File: config.mk
export PLATFORM = asap7
export DESIGN_NAME = arb_rr8_flat
export DESIGN_NICKNAME = d
export VERILOG_FILES = /design/src/rtl/arb_pkg.sv /design/src/rtl/arb_rr8_if.sv /design/src/rtl/onehot_dec3to8.sv /design/src/rtl/arb_rr8.sv /design/src/flat_wrapper.sv
export SDC_FILE = /design/constraint.sdc
export NUM_CORES = 1
export LEC_CHECK = 0
export ABC_AREA = 1
export BUFFER_PORTS_ARGS = -buffer_cell BUFx2_ASAP7_75t_R
export CAP_MARGIN = 20
export CORE_MARGIN = 1.2
export CORE_UTILIZATION = 49
export CORNER = BC
export CTS_CLUSTER_SIZE = 24
export DETAILED_ROUTE_END_ITERATION = 16
export PLACE_DENSITY = 0.71
export REMOVE_ABC_BUFFERS = 1
export SYNTH_ARGS = -nofsm -noshare
export SYNTH_HDL_FRONTEND = slang
export SYNTH_HIERARCHICAL = 1
export SYNTH_MINIMUM_KEEP_SIZE = 0
export SYNTH_SLANG_ARGS = --single-unit
File: constraint.sdc
# times in ps, capacitances in fF
create_clock -name sys_clk -period 350 [get_ports sys_clk]
set_clock_uncertainty 5 [all_clocks]
set_input_delay 70 -clock sys_clk [delete_from_list [all_inputs] [get_ports sys_clk]]
set_output_delay 70 -clock sys_clk [all_outputs]
set_load 1 [all_outputs]
File: src/rtl/arb_pkg.sv
// Shared constants for the 8-way round-robin arbiter: state encoding and sizes.
package arb_pkg;

  localparam logic ST_IDLE  = 1'b0;
  localparam logic ST_GRANT = 1'b1;

  localparam int N_REQ = 8;
  localparam int IDX_W = 3;

endpackage

File: src/rtl/arb_rr8_if.sv
// Request/grant bundle between eight requesters and the round-robin arbiter.
interface arb_rr8_if;
  import arb_pkg::*;

  logic [N_REQ-1:0] req;
  logic [N_REQ-1:0] grant;
  logic [IDX_W-1:0] grant_idx;
  logic             grant_valid;
  logic             timeout;

  // Requester side: raises requests, observes the grant.
  modport master (
    output req,
    input  grant, grant_idx, grant_valid, timeout
  );

  // Arbiter side: samples requests, drives the grant.
  modport slave (
    input  req,
    output grant, grant_idx, grant_valid, timeout
  );

endinterface

File: src/rtl/onehot_dec3to8.sv
// 3-to-8 one-hot decoder, purely combinational.
module onehot_dec3to8 (
  input  logic [2:0] idx,
  output logic [7:0] onehot
);

  // Map each binary code to its single set bit.
  always_comb begin
    case (idx)
      3'b000:  onehot = 8'h01;
      3'b001:  onehot = 8'h02;
      3'b010:  onehot = 8'h04;
      3'b011:  onehot = 8'h08;
      3'b100:  onehot = 8'h10;
      3'b101:  onehot = 8'h20;
      3'b110:  onehot = 8'h40;
      3'b111:  onehot = 8'h80;
      default: onehot = 8'h00;
    endcase
  end

endmodule

File: src/rtl/arb_rr8.sv
// Round-robin arbiter for eight requesters with a bounded hold time and a
// mandatory idle cycle after every grant. All outputs come from flops.
module arb_rr8
  import arb_pkg::*;
#(
  parameter int MAX_HOLD = 16,
  parameter int CNT_W    = 16
) (
  input  logic sys_clk,
  input  logic sys_rst_n,
  arb_rr8_if.slave bus
);

  localparam logic [CNT_W-1:0] HOLD_LAST = CNT_W'(MAX_HOLD - 1);

  logic             state_q, state_d;
  logic [IDX_W-1:0] ptr_q, ptr_d;
  logic [CNT_W-1:0] cnt_q, cnt_d;
  logic [N_REQ-1:0] grant_q, grant_d;
  logic [IDX_W-1:0] idx_q, idx_d;
  logic             valid_q, valid_d;
  logic             to_q, to_d;

  logic             sel_found;
  logic [IDX_W-1:0] sel_idx;
  logic [IDX_W-1:0] cand;
  logic [N_REQ-1:0] dec_out;

  logic owner_req;
  logic hold_done;
  logic release_now;

  // The current owner keeps the resource while it still requests and has
  // not yet used up its hold budget.
  assign owner_req   = bus.req[idx_q];
  assign hold_done   = (cnt_q == HOLD_LAST);
  assign release_now = !owner_req || hold_done;

  // Rotating priority search: first set request at ptr, ptr+1, ... mod 8.
  always_comb begin
    sel_found = 1'b0;
    sel_idx   = '0;
    cand      = '0;
    for (int k = 0; k < N_REQ; k++) begin
      cand = ptr_q + IDX_W'(k);
      if (!sel_found && bus.req[cand]) begin
        sel_found = 1'b1;
        sel_idx   = cand;
      end
    end
  end

  onehot_dec3to8 u_dec (
    .idx    (sel_idx),
    .onehot (dec_out)
  );

  // State, pointer, hold counter and output registers.
  always_ff @(posedge sys_clk or negedge sys_rst_n) begin
    if (!sys_rst_n) begin
      state_q <= ST_IDLE;
      ptr_q   <= '0;
      cnt_q   <= '0;
      grant_q <= '0;
      idx_q   <= '0;
      valid_q <= 1'b0;
      to_q    <= 1'b0;
    end else begin
      state_q <= state_d;
      ptr_q   <= ptr_d;
      cnt_q   <= cnt_d;
      grant_q <= grant_d;
      idx_q   <= idx_d;
      valid_q <= valid_d;
      to_q    <= to_d;
    end
  end

  // Next-state: leave IDLE on any request, leave GRANT on release or timeout.
  always_comb begin
    state_d = state_q;
    if (state_q == ST_IDLE) begin
      if (sel_found) state_d = ST_GRANT;
    end else begin
      if (release_now) state_d = ST_IDLE;
    end
  end

  // Next values of pointer, counter and registered outputs.
  always_comb begin
    ptr_d   = ptr_q;
    cnt_d   = cnt_q;
    grant_d = grant_q;
    idx_d   = idx_q;
    valid_d = valid_q;
    to_d    = 1'b0;
    if (state_q == ST_IDLE) begin
      if (sel_found) begin
        idx_d   = sel_idx;
        grant_d = dec_out;
        valid_d = 1'b1;
        cnt_d   = '0;
      end else begin
        idx_d   = '0;
        grant_d = '0;
        valid_d = 1'b0;
      end
    end else begin
      if (release_now) begin
        idx_d   = '0;
        grant_d = '0;
        valid_d = 1'b0;
        cnt_d   = '0;
        ptr_d   = idx_q + IDX_W'(1);
        // Only a forced release (owner still requesting) flags timeout.
        to_d    = owner_req;
      end else begin
        cnt_d   = cnt_q + CNT_W'(1);
      end
    end
  end

  assign bus.grant       = grant_q;
  assign bus.grant_idx   = idx_q;
  assign bus.grant_valid = valid_q;
  assign bus.timeout     = to_q;

endmodule

File: src/flat_wrapper.sv
// flat-port wrapper written by rule: the top's interface ports become plain ports
module arb_rr8_flat import arb_pkg::*;
#(
  parameter int MAX_HOLD = 16,
  parameter int CNT_W    = 16
)
  (sys_clk, sys_rst_n, bus_req, bus_grant, bus_grant_idx, bus_grant_valid, bus_timeout);
  arb_rr8_if bus_i ();
  input  logic sys_clk;
  input  logic sys_rst_n;
  input wire logic [$bits(bus_i.req)-1:0] bus_req;
  output wire logic [$bits(bus_i.grant)-1:0] bus_grant;
  output wire logic [$bits(bus_i.grant_idx)-1:0] bus_grant_idx;
  output wire logic [$bits(bus_i.grant_valid)-1:0] bus_grant_valid;
  output wire logic [$bits(bus_i.timeout)-1:0] bus_timeout;
  assign bus_i.req = bus_req;
  assign bus_grant = bus_i.grant;
  assign bus_grant_idx = bus_i.grant_idx;
  assign bus_grant_valid = bus_i.grant_valid;
  assign bus_timeout = bus_i.timeout;
  arb_rr8 #(.MAX_HOLD(MAX_HOLD), .CNT_W(CNT_W)) u_core (.sys_clk(sys_clk), .sys_rst_n(sys_rst_n), .bus(bus_i));
endmodule
==> flow_summary.yaml, run 1 <==
drt:
  drt_pass1_iterations: 4
  drtAntennaViolNets: 0
  wire_per_inst_um: 1.53
  drt_wl_total_um: 742
  drc_errors: 0
  drt_iter0_markers: 73
  vias: 2960
  vias_per_cell: 6.10
setup_path:
  crit_top_cell: "NAND2x2"
  crit_required_ps: 371
  crit_path_max_fanout: 8
  crit_buf_inv: 3
  critPathMaxStageDelay_ps: 58
  worstSetupStartpointType: "flip-flop"
  critical_path_class: "reg2reg"
  end_kind: "flip-flop"
  arrival_ps: 354
  path_cells: "BUFx6f -> XNOR2x2 -> OAI21x1 -> AND3x2 -> INVx2 -> OAI21x1 -> NOR2x2 -> NAND2x2 -> NOR2x2 -> NAND2x2 -> NOR2x1 -> AO21x2 -> INVx5 -> NAND2x2 -> NOR2x1 -> AO21x1"
  slowest_stage: "DFFASRHQNx1"
  critical_path.top_delay_family: "simple AND/OR/NAND/NOR gates"
clocking:
  clock_sinks: 33
  cts_buffers: 5
  cts-root-buf: "BUFx2"
  cts_tree: "built"
  path_clk_slew_ps: 23
  clkLatencyLatePin_ps: 38
  cts_buffer_depth: 2
  htree_levels: 2
floorplanning:
  coreArea_um2: 85.8
  die_h_um: 11.8
  top_level_ports: 23
  fp.dieW_um: 11.8
  rows: 34
  dieArea_um2: 140
  start_util_pct: 50.9
power_and_ir_drop:
  ir_drop_uv: 7090
  p_leak_nw: 26.3
  power.total_w: 0.00136
  powerDensity_nw_per_um2: 27400
synthesis:
  postSynthAreaPerCell_um2: 0.124
  yosys.area.top_type: "DFFASRHQNx1"
  yosysMostFrequentCell: "NAND2x1"
  synthTopCellsByArea: "DFFASRHQNx1 29%, OAI21x1 9.9%, NAND2x1 9.8%"
  async_flop_share_pct: 100
  syn_area_um2: 43.6
  post-synth-top-area-fraction_pct: 28.7
  syn_inst: 351
  synth-seq-cells: 33
  synth_warnings: 34
  synthTopCellsByCount: "49 x NAND2x1, 42 x INVx1, 42 x NOR2x1"
  synthFlopType: "DFFASRHQNx1"
  synth.yosys.seq_area_share_pct: 28.7
  yosys.cell_types.count: 34
finish:
  area_growth_pct: 13.6
  final_area_um2: 49.5
  antennaDiodeCount: 0
  fin_nets: 426
  drive_gt1_share_pct: 27.8
  final_cells: 485
sta:
  relSlewSlack_pct: 64.9
  fmax_ghz: 3.00
  rsz0062_at_grt: "false"
  worst_pin_slew_ps: 112
  slew_violations: 0
  finalCritPeriodShare_pct: 95.4
  finalSetupViolCount: 0
  hold_viol: 0
  setup_tns_ps: 0
  min_period_ps: 334
placed_design:
  place_area_um2: 48.1
  place.gp.congestion: 0.520
  post-dp-hpwl_um: 604
  dpl.cell_count: 471
  port_buffers: 22
global_route:
  grt_usage_pct: 7.00
  grt_pass1_vias: 2885
  grt_max_degree: 34
  grt_pass1_wl_um: 1300
  overflow: 0
job:
  maxCapViolCount: 0
status:
  status: "completed"
worst_hold_path:
  hold_path_class: "reg2reg"
## report_power, final
group | total, W | switching (W) | internal [W] | leakage (nW)
clock network | 0.0000874 | 0.0000502 | 0.0000372 | 0.462
logic | 0.00110 | 0.000676 | 0.000422 | 22.5
registers | 0.000173 | 0.0000282 | 0.000145 | 3.43
## final timing paths
path | start | slack, ps | to | cells after the start
worst max-delay path | u_core/ptr_q[0] | 16 | u_core/bus.grant[5] | 16
worst min-delay path | u_core/cnt_q[3] | 33 | u_core/cnt_q[3] | 1
worst max register to register | u_core/ptr_q[0] | 16 | u_core/bus.grant[5] | 16
worst min register to register | u_core/cnt_q[3] | 33 | u_core/cnt_q[3] | 1
max in group asynchronous | sys_rst_n | 272 | u_core/ptr_q[0] | 1
min in group asynchronous | sys_rst_n | 41 | u_core/cnt_q[9] | 1
## routing by layer
metal | wire length (µm) | vias up | track usage [%]
M4 | 52 | 10 | 1.88
M6 | 0 | 0 | 0
M3 | 379 | 91 | 15.0
M7 | 0 | - | 0
M1 | - | 1222 | -
M2 | 299 | 1637 | 15.7
M5 | 10 | 0 | 1.34
## sequential cells by signal, summed over array words and instances (netlist names)
| signal | count |
|---|---|
| u_core/state_q | 1 |
| u_core/bus.timeout | 1 |
| u_core/bus.grant_idx | 3 |
| u_core/ptr_q | 3 |
| u_core/bus.grant_valid | 1 |
| u_core/cnt_q | 16 |
| u_core/bus.grant | 8 |
## cells in the final DEF, fill, tap and decap left out, drive strengths merged, types with 5 or more instances in the layout
cell type	Yosys	final
OA21	9	9
TIEHI	1	33
NAND2	53	53
OAI21	37	37
INV	48	49
AO21	20	20
XOR2	15	15
NOR2	45	45
AOI21	18	18
NOR3	5	5
AND3	14	14
DFFASRHQN	33	33
BUF	13	46
AND2	16	16
## worst register-to-register path, delay by kind of cell (launching register included)
kind	cells	stage delay [ps]
xor gates and xnor gates	1	36
buffers and inverters	3	38
AOI/OAI and AO/OA	4	72
DFF	1	58
and+or+nand+nor	8	113
## cells by family after synthesis
| kind of cell | count (synthesis) | synth area share [%] |
|---|---|---|
| xor+xnor | 19 | 6.99 |
| flops | 33 | 28.7 |
| other cells | 1 | 0.100 |
| compound gates | 90 | 22.9 |
| simple gates | 147 | 32.5 |
| buf+inv | 61 | 8.79 |
## cell type report
cell class | count | area (µm²)
fill | 478 | 36.2
multi-input combinational | 256 | 27.3
sequential | 33 | 12.5
timing repair buffer | 39 | 3.27
inverter | 48 | 2.35
tap | 68 | 1.98
tie | 33 | 1.44
clock buffer | 7 | 0.612
clock inverter | 1 | 0.0729
## stage by stage
| stage | hold WS (ps) | util [%] | setup slack (ps) |
|---|---|---|---|
| 6_report | 33.2 | 57.8 | 16.2 |
| 5_1_grt | 34.1 | 57.8 | 3.20 |
| 4_1_cts | 33.4 | 56.9 | 6.56 |
| 3_5_place_dp | 33.0 | 56.1 | -3.63 |
| 3_3_place_gp | 32.7 | 56.1 | -0.154 |
| 2_1_floorplan | 32.0 | - | -60.1 |
## what timing repair did
item                       in CTS  in global routing
setup buffers                   0                  6
hold buffers                    0                  0
pin swaps                       0                  4
resized for setup               2                  8
setup endpoints to repair       6                  8
(Power assumes the default switching activity.)
==> run 2, diff against run 1 <==
--- a/config.mk
+++ b/config.mk
@@ -6,7 +6,7 @@
 export NUM_CORES = 1
 export LEC_CHECK = 0
 export ABC_AREA = 1
-export BUFFER_PORTS_ARGS = -buffer_cell BUFx2_ASAP7_75t_R
+export BUFFER_PORTS_ARGS = -buffer_cell BUFx4_ASAP7_75t_R
 export CAP_MARGIN = 20
 export CORE_MARGIN = 1.2
 export CORE_UTILIZATION = 49
==> flow_summary.yaml, run 2 (synthesis gave the netlist of run 1 again) <==
status:
  status: "completed"
clocking:
  clkLatencyLatePin_ps: 38
  cts_tree: "built"
  htree_levels: 2
  cts-root-buf: "BUFx2"
  cts_buffers: 5
  clock_sinks: 33
  hold_buffers: 0
  path_clk_slew_ps: 23
  cts_buffer_depth: 2
floorplanning:
  dieArea_um2: 140
  die_h_um: 11.8
  rows: 34
  coreArea_um2: 85.8
  start_util_pct: 50.9
  top_level_ports: 23
  fp.dieW_um: 11.8
global_route:
  grt_usage_pct: 7.06
  grt_pass1_wl_um: 1300
  grt_pass1_vias: 2901
  grt_max_degree: 34
  overflow: 0
drt:
  vias_per_cell: 6.04
  wire_per_inst_um: 1.54
  drc_errors: 0
  drt_iter0_markers: 46
  wl_m2_um: 303
  drt_wl_total_um: 751
  m3_length_um: 390
  drt_pass1_iterations: 2
  drtAntennaViolNets: 0
  vias: 2953
  wl_m4_um: 48
sta:
  relSlewSlack_pct: 78.7
  rsz0062_at_grt: "false"
  finalSetupViolCount: 0
  fmax_ghz: 2.95
  hold_viol: 0
  finalCritPeriodShare_pct: 96.9
  slew_violations: 0
  min_period_ps: 339
  hold_ws_ps: 33.0
  worst_pin_slew_ps: 68.3
setup_path:
  worstSetupStartpointType: "flip-flop"
  crit_required_ps: 370
  critical_path_class: "reg2reg"
  reg2reg_depth: 19
  arrival_ps: 359
  reg2reg_from: "u_core/ptr_q[0]"
  rr_endpoint: "u_core/bus.grant[6]"
  end_kind: "flip-flop"
  r2r_setup_slack_ps: 11
  crit_path_max_fanout: 6
worst_hold_path:
  hold_end: "u_core/cnt_q[2]"
  worstHoldStart: "u_core/cnt_q[2]"
  hold_path_class: "reg2reg"
  hold_depth: 1
finish:
  fin_nets: 430
  regMostFlops: "u_core/cnt_q"
  layout_commonest_cell: "NAND2x1"
  mostFrequentLayoutCells: "48 x NAND2x1, 41 x NOR2x1, 40 x INVx1"
  largest_reg_flops: 16
  drive_gt1_share_pct: 28.7
  area_growth_pct: 16.1
  antennaDiodeCount: 0
job:
  maxCapViolCount: 0
placed_design:
  post-dp-hpwl_um: 604
  place.gp.congestion: 0.525
  port_buffers: 22
power_and_ir_drop:
  seq_power_share_pct: 12.2
  ir_drop_uv: 7310
  p_int_w: 0.000648
  powerDensity_nw_per_um2: 27900
  switchingPower_w: 0.000765
  p_sw_share_pct: 54.1
  p_leak_nw: 27.4
  clockPowerShare_pct: 6.1
  power.total_w: 0.00141
  power_frac_comb_pct: 81.7
run 2: cell count changes in the layout (fill, tap and decap cells not counted):
cell,delta
BUFx3,+3
BUFx6f,+1
NOR2x2,+1
BUFx4,+22
NOR2x1,-1
BUFx2,-22
run 2: power by group through the flow:
stage	Combinational, W	Clock, W	Sequential (W)
detailed placement	0.00109	0	0.000174
floorplan	0.000884	0	0.000197
global route	0.00121	0.0000924	0.000174
CTS	0.00109	0.0000877	0.000171
global placement	0.00108	0	0.000174
finish	0.00115	0.0000866	0.000172
run 2: worst max-delay path by stage:
stage,endpoint,start,cells past startpoint
floorplan,u_core/bus.grant[2],u_core/ptr_q[0],18
global placement,u_core/bus.grant[2],bus_req[4],18
detailed placement,u_core/bus.grant[2],bus_req[5],18
CTS,u_core/bus.grant[2],u_core/ptr_q[0],17
global route,u_core/bus.grant[2],u_core/ptr_q[0],19
finish,u_core/bus.grant[6],u_core/ptr_q[0],19
run 2: per-stage QoR:
| step | setup slack (ps) | TNS [ps] | utilization [%] | cell area, µm² | std cells |
|---|---|---|---|---|---|
| 2_1_floorplan | -60.1 | -439 | - | 43.5 | 370 |
| 3_3_place_gp | -0.0542 | -0.0542 | 57.1 | 48.9 | 473 |
| 3_5_place_dp | -3.92 | -10.3 | 57.1 | 48.9 | 473 |
| 4_1_cts | 2.74 | 0 | 57.9 | 49.6 | 481 |
| 5_1_grt | 0.0470 | 0 | 59.0 | 50.6 | 489 |
| 6_report | 11.0 | 0 | 59.0 | 50.6 | 489 |
run 2: layout make-up:
| cell class | count | area [µm²] |
|---|---|---|
| clock inverter | 1 | 0.0729 |
| timing repair buffer | 43 | 4.32 |
| fill | 477 | 35.1 |
| sequential | 33 | 12.5 |
| tap | 68 | 1.98 |
| multi-input combinational | 256 | 27.4 |
| tie | 33 | 1.44 |
| clock buffer | 7 | 0.612 |
| inverter | 48 | 2.35 |
run 2: per-layer routing:
layer | part of all wire, % | GRT usage [%] | vias up
M3 | 52 | 15.0 | 102
M4 | 6.4 | 2.08 | 8
M5 | 1.1 | 1.08 | 0
M1 | - | - | 1229
M2 | 40 | 16.0 | 1614
M6 | 0 | 0 | 0
M7 | 0 | 0 | -
run 2: worst max-delay path, stage by stage (launching register included):
cell and delay, ps:
DFFASRHQNx1 58, BUFx6f 22, XOR2x2 28, BUFx3 19
OAI21x1 8, AND3x2 25, INVx2 7, OAI21x1 8
NOR2x2 13, NAND2x2 14, NOR2x2 16, BUFx3 16
NAND2x1 8, NAND2x1 10, OAI21x1 11, INVx3 17
INVx5 8, NAND2x2 7, NOR2x1 7, AO21x1 14
run 2: repair_timing:
item / in CTS / in global routing
hold endpoints to repair: 0 / 0
setup buffers: 0 / 8
endpoints found under the setup margin: 6 / 8
cloned: 0 / 0
resized for setup: 1 / 9
pin swaps: 0 / 6
==> run 3, diff against run 2 <==
--- a/config.mk
+++ b/config.mk
@@ -8,7 +8,7 @@
 export ABC_AREA = 1
 export BUFFER_PORTS_ARGS = -buffer_cell BUFx4_ASAP7_75t_R
 export CAP_MARGIN = 20
-export CORE_MARGIN = 1.2
+export CORE_MARGIN = 2.5
 export CORE_UTILIZATION = 49
 export CORNER = BC
 export CTS_CLUSTER_SIZE = 24
==> constraint.sdc (replaced) <==
# times in ps, capacitances in fF
create_clock -name sys_clk -period 273 [get_ports sys_clk]
set_clock_uncertainty 5 [all_clocks]
set_input_delay 54.6 -clock sys_clk [delete_from_list [all_inputs] [get_ports sys_clk]]
set_output_delay 54.6 -clock sys_clk [all_outputs]
set_load 1 [all_outputs]
==> flow_summary.yaml, run 3 (synthesis gave the netlist of run 1 again) <==
status:
  status: "finished with violations"
  failed_checks: "setup timing"
floorplanning:
  rows: 34
  dieArea_um2: 208
  die_h_um: 14.4
  top_level_ports: 23
  coreArea_um2: 85.8
  fp.dieW_um: 14.4
  start_util_pct: 50.9
placed_design:
  place.gp.congestion: 0.547
  post-dp-hpwl_um: 711
  port_buffers: 22
worst_hold_path:
  hold_path_class: "in2async"
global_route:
  grt_max_degree: 34
  grt_pass1_wl_um: 1420
  grt_usage_pct: 5.02
  grt_pass1_vias: 3123
  overflow: 0
sta:
  finalSetupViolCount: 28
  min_period_ps: 323
  setup_slack_ps: -50.0
  rsz0062_at_grt: "true"
  relSlewSlack_pct: 80.5
  finalCritPeriodShare_pct: 118
  hold_viol: 0
  slew_violations: 0
  fmax_ghz: 3.10
  worst_pin_slew_ps: 62.4
setup_path:
  reg2reg_from: "u_core/ptr_q[0]"
  arrival_ps: 345
  crit_required_ps: 295
  r2r_setup_slack_ps: -50
  critical_path_class: "reg2reg"
  worstSetupStartpointType: "flip-flop"
  end_kind: "flip-flop"
  crit_path_max_fanout: 7
  reg2reg_depth: 18
  rr_endpoint: "u_core/bus.grant[5]"
finish:
  antennaDiodeCount: 0
  drive_gt1_share_pct: 37.4
  mostFrequentLayoutCells: "66 x BUFx3, 47 x NAND2x1, 41 x INVx1"
  post-route-util_pct: 65.8
  largest_reg_flops: 16
  layout_commonest_cell: "BUFx3"
  area_growth_pct: 29.4
  regMostFlops: "u_core/cnt_q"
  fin_nets: 487
drt:
  wire_per_inst_um: 1.54
  drt_wl_total_um: 841
  drt_pass1_iterations: 2
  drt_iter0_markers: 72
  drc_errors: 0
  vias_per_cell: 5.92
  vias: 3232
  drtAntennaViolNets: 0
job:
  maxCapViolCount: 0
power_and_ir_drop:
  ir_drop_uv: 12800
  p_leak_nw: 33.9
  power.total_w: 0.00211
  powerDensity_nw_per_um2: 37400
clocking:
  path_clk_slew_ps: 26
  cts_buffer_depth: 2
  clkLatencyLatePin_ps: 39
  cts_buffers: 5
  htree_levels: 2
  clock_sinks: 33
  cts-root-buf: "BUFx2"
  cts_tree: "built"
run 3: cell count changes in the layout (fill, tap and decap cells not counted), moves of 2 or more:
cell    delta
INVx3      -2
BUFx6f     +7
BUFx12     +2
NOR2x2     +2
NOR2x1     -2
BUFx3     +49
run 3: worst max-delay path by stage:
stage / start / to / slack, ps / cells past startpoint
finish: u_core/ptr_q[0] / u_core/bus.grant[5] / -50 / 18
global route: u_core/ptr_q[0] / u_core/bus.grant[5] / -62 / 18
CTS: u_core/ptr_q[0] / u_core/bus.grant[1] / -50 / 18
detailed placement: u_core/ptr_q[0] / u_core/bus.grant[2] / -47 / 20
global placement: u_core/ptr_q[0] / u_core/bus.grant[2] / -43 / 20
floorplan: u_core/ptr_q[0] / u_core/bus.grant[2] / -137 / 18
run 3: power by group:
group	internal [W]	switching [W]	leakage, nW	total, W
clock network	0.0000765	0.0000692	0.739	0.000146
registers	0.000185	0.0000275	3.43	0.000213
logic	0.000806	0.000947	29.7	0.00175
run 3: area by class of cell:
cell class / count / area [µm²]
fill: 485 / 29.3
sequential: 33 / 12.5
tie: 33 / 1.44
clock buffer: 7 / 0.831
multi-input combinational: 256 / 27.6
clock inverter: 1 / 0.0875
tap: 68 / 1.98
timing repair buffer: 100 / 9.70
inverter: 48 / 2.32
run 3: repair_timing:
action                                  4_1_cts  5_1_grt
setup buffers                                 4        2
endpoints found under the setup margin       28       28
gates resized for setup                      10        4
pin swaps                                     9        7
hold buffers                                  0        0
cloned                                        2        0
run 3: critical path: stages, from the launching register on:
cell and delay, ps:
DFFASRHQNx1 56, BUFx6f 22, XOR2x2 32, OAI21x1 12, AOI21x1 14, NOR2x2 15
NAND3x2 14, NOR2x2 12, NAND2x2 12, BUFx3 16, NOR3x1 9, NOR2x1 10
NAND2x1 8, AO21x1 18, BUFx6f 17, INVx5 6, NAND2x2 7, NOR2x1 8
AO21x1 13
run 3: per-stage QoR:
step                setup slack, ps  instance area, µm²  cells  TNS (ps)  hold slack [ps]
floorplan                      -137                43.5    370     -2549             32.0
finish                        -50.0                56.4    546      -889             17.3
CTS                           -49.8                56.1    545      -861             18.8
detailed placement            -47.2                54.5    532      -731             33.0
global route                  -61.7                56.4    546     -1174             16.5
global placement              -42.9                54.5    532      -634             32.6
run 3: per-layer routing:
layer	routed length, µm	track usage (%)	share of wire [%]
M2	336	11.2	40
M3	430	10.5	51
M4	63	1.48	7.5
M5	11	1.03	1.3
M6	0	0	0
M7	0	0	0
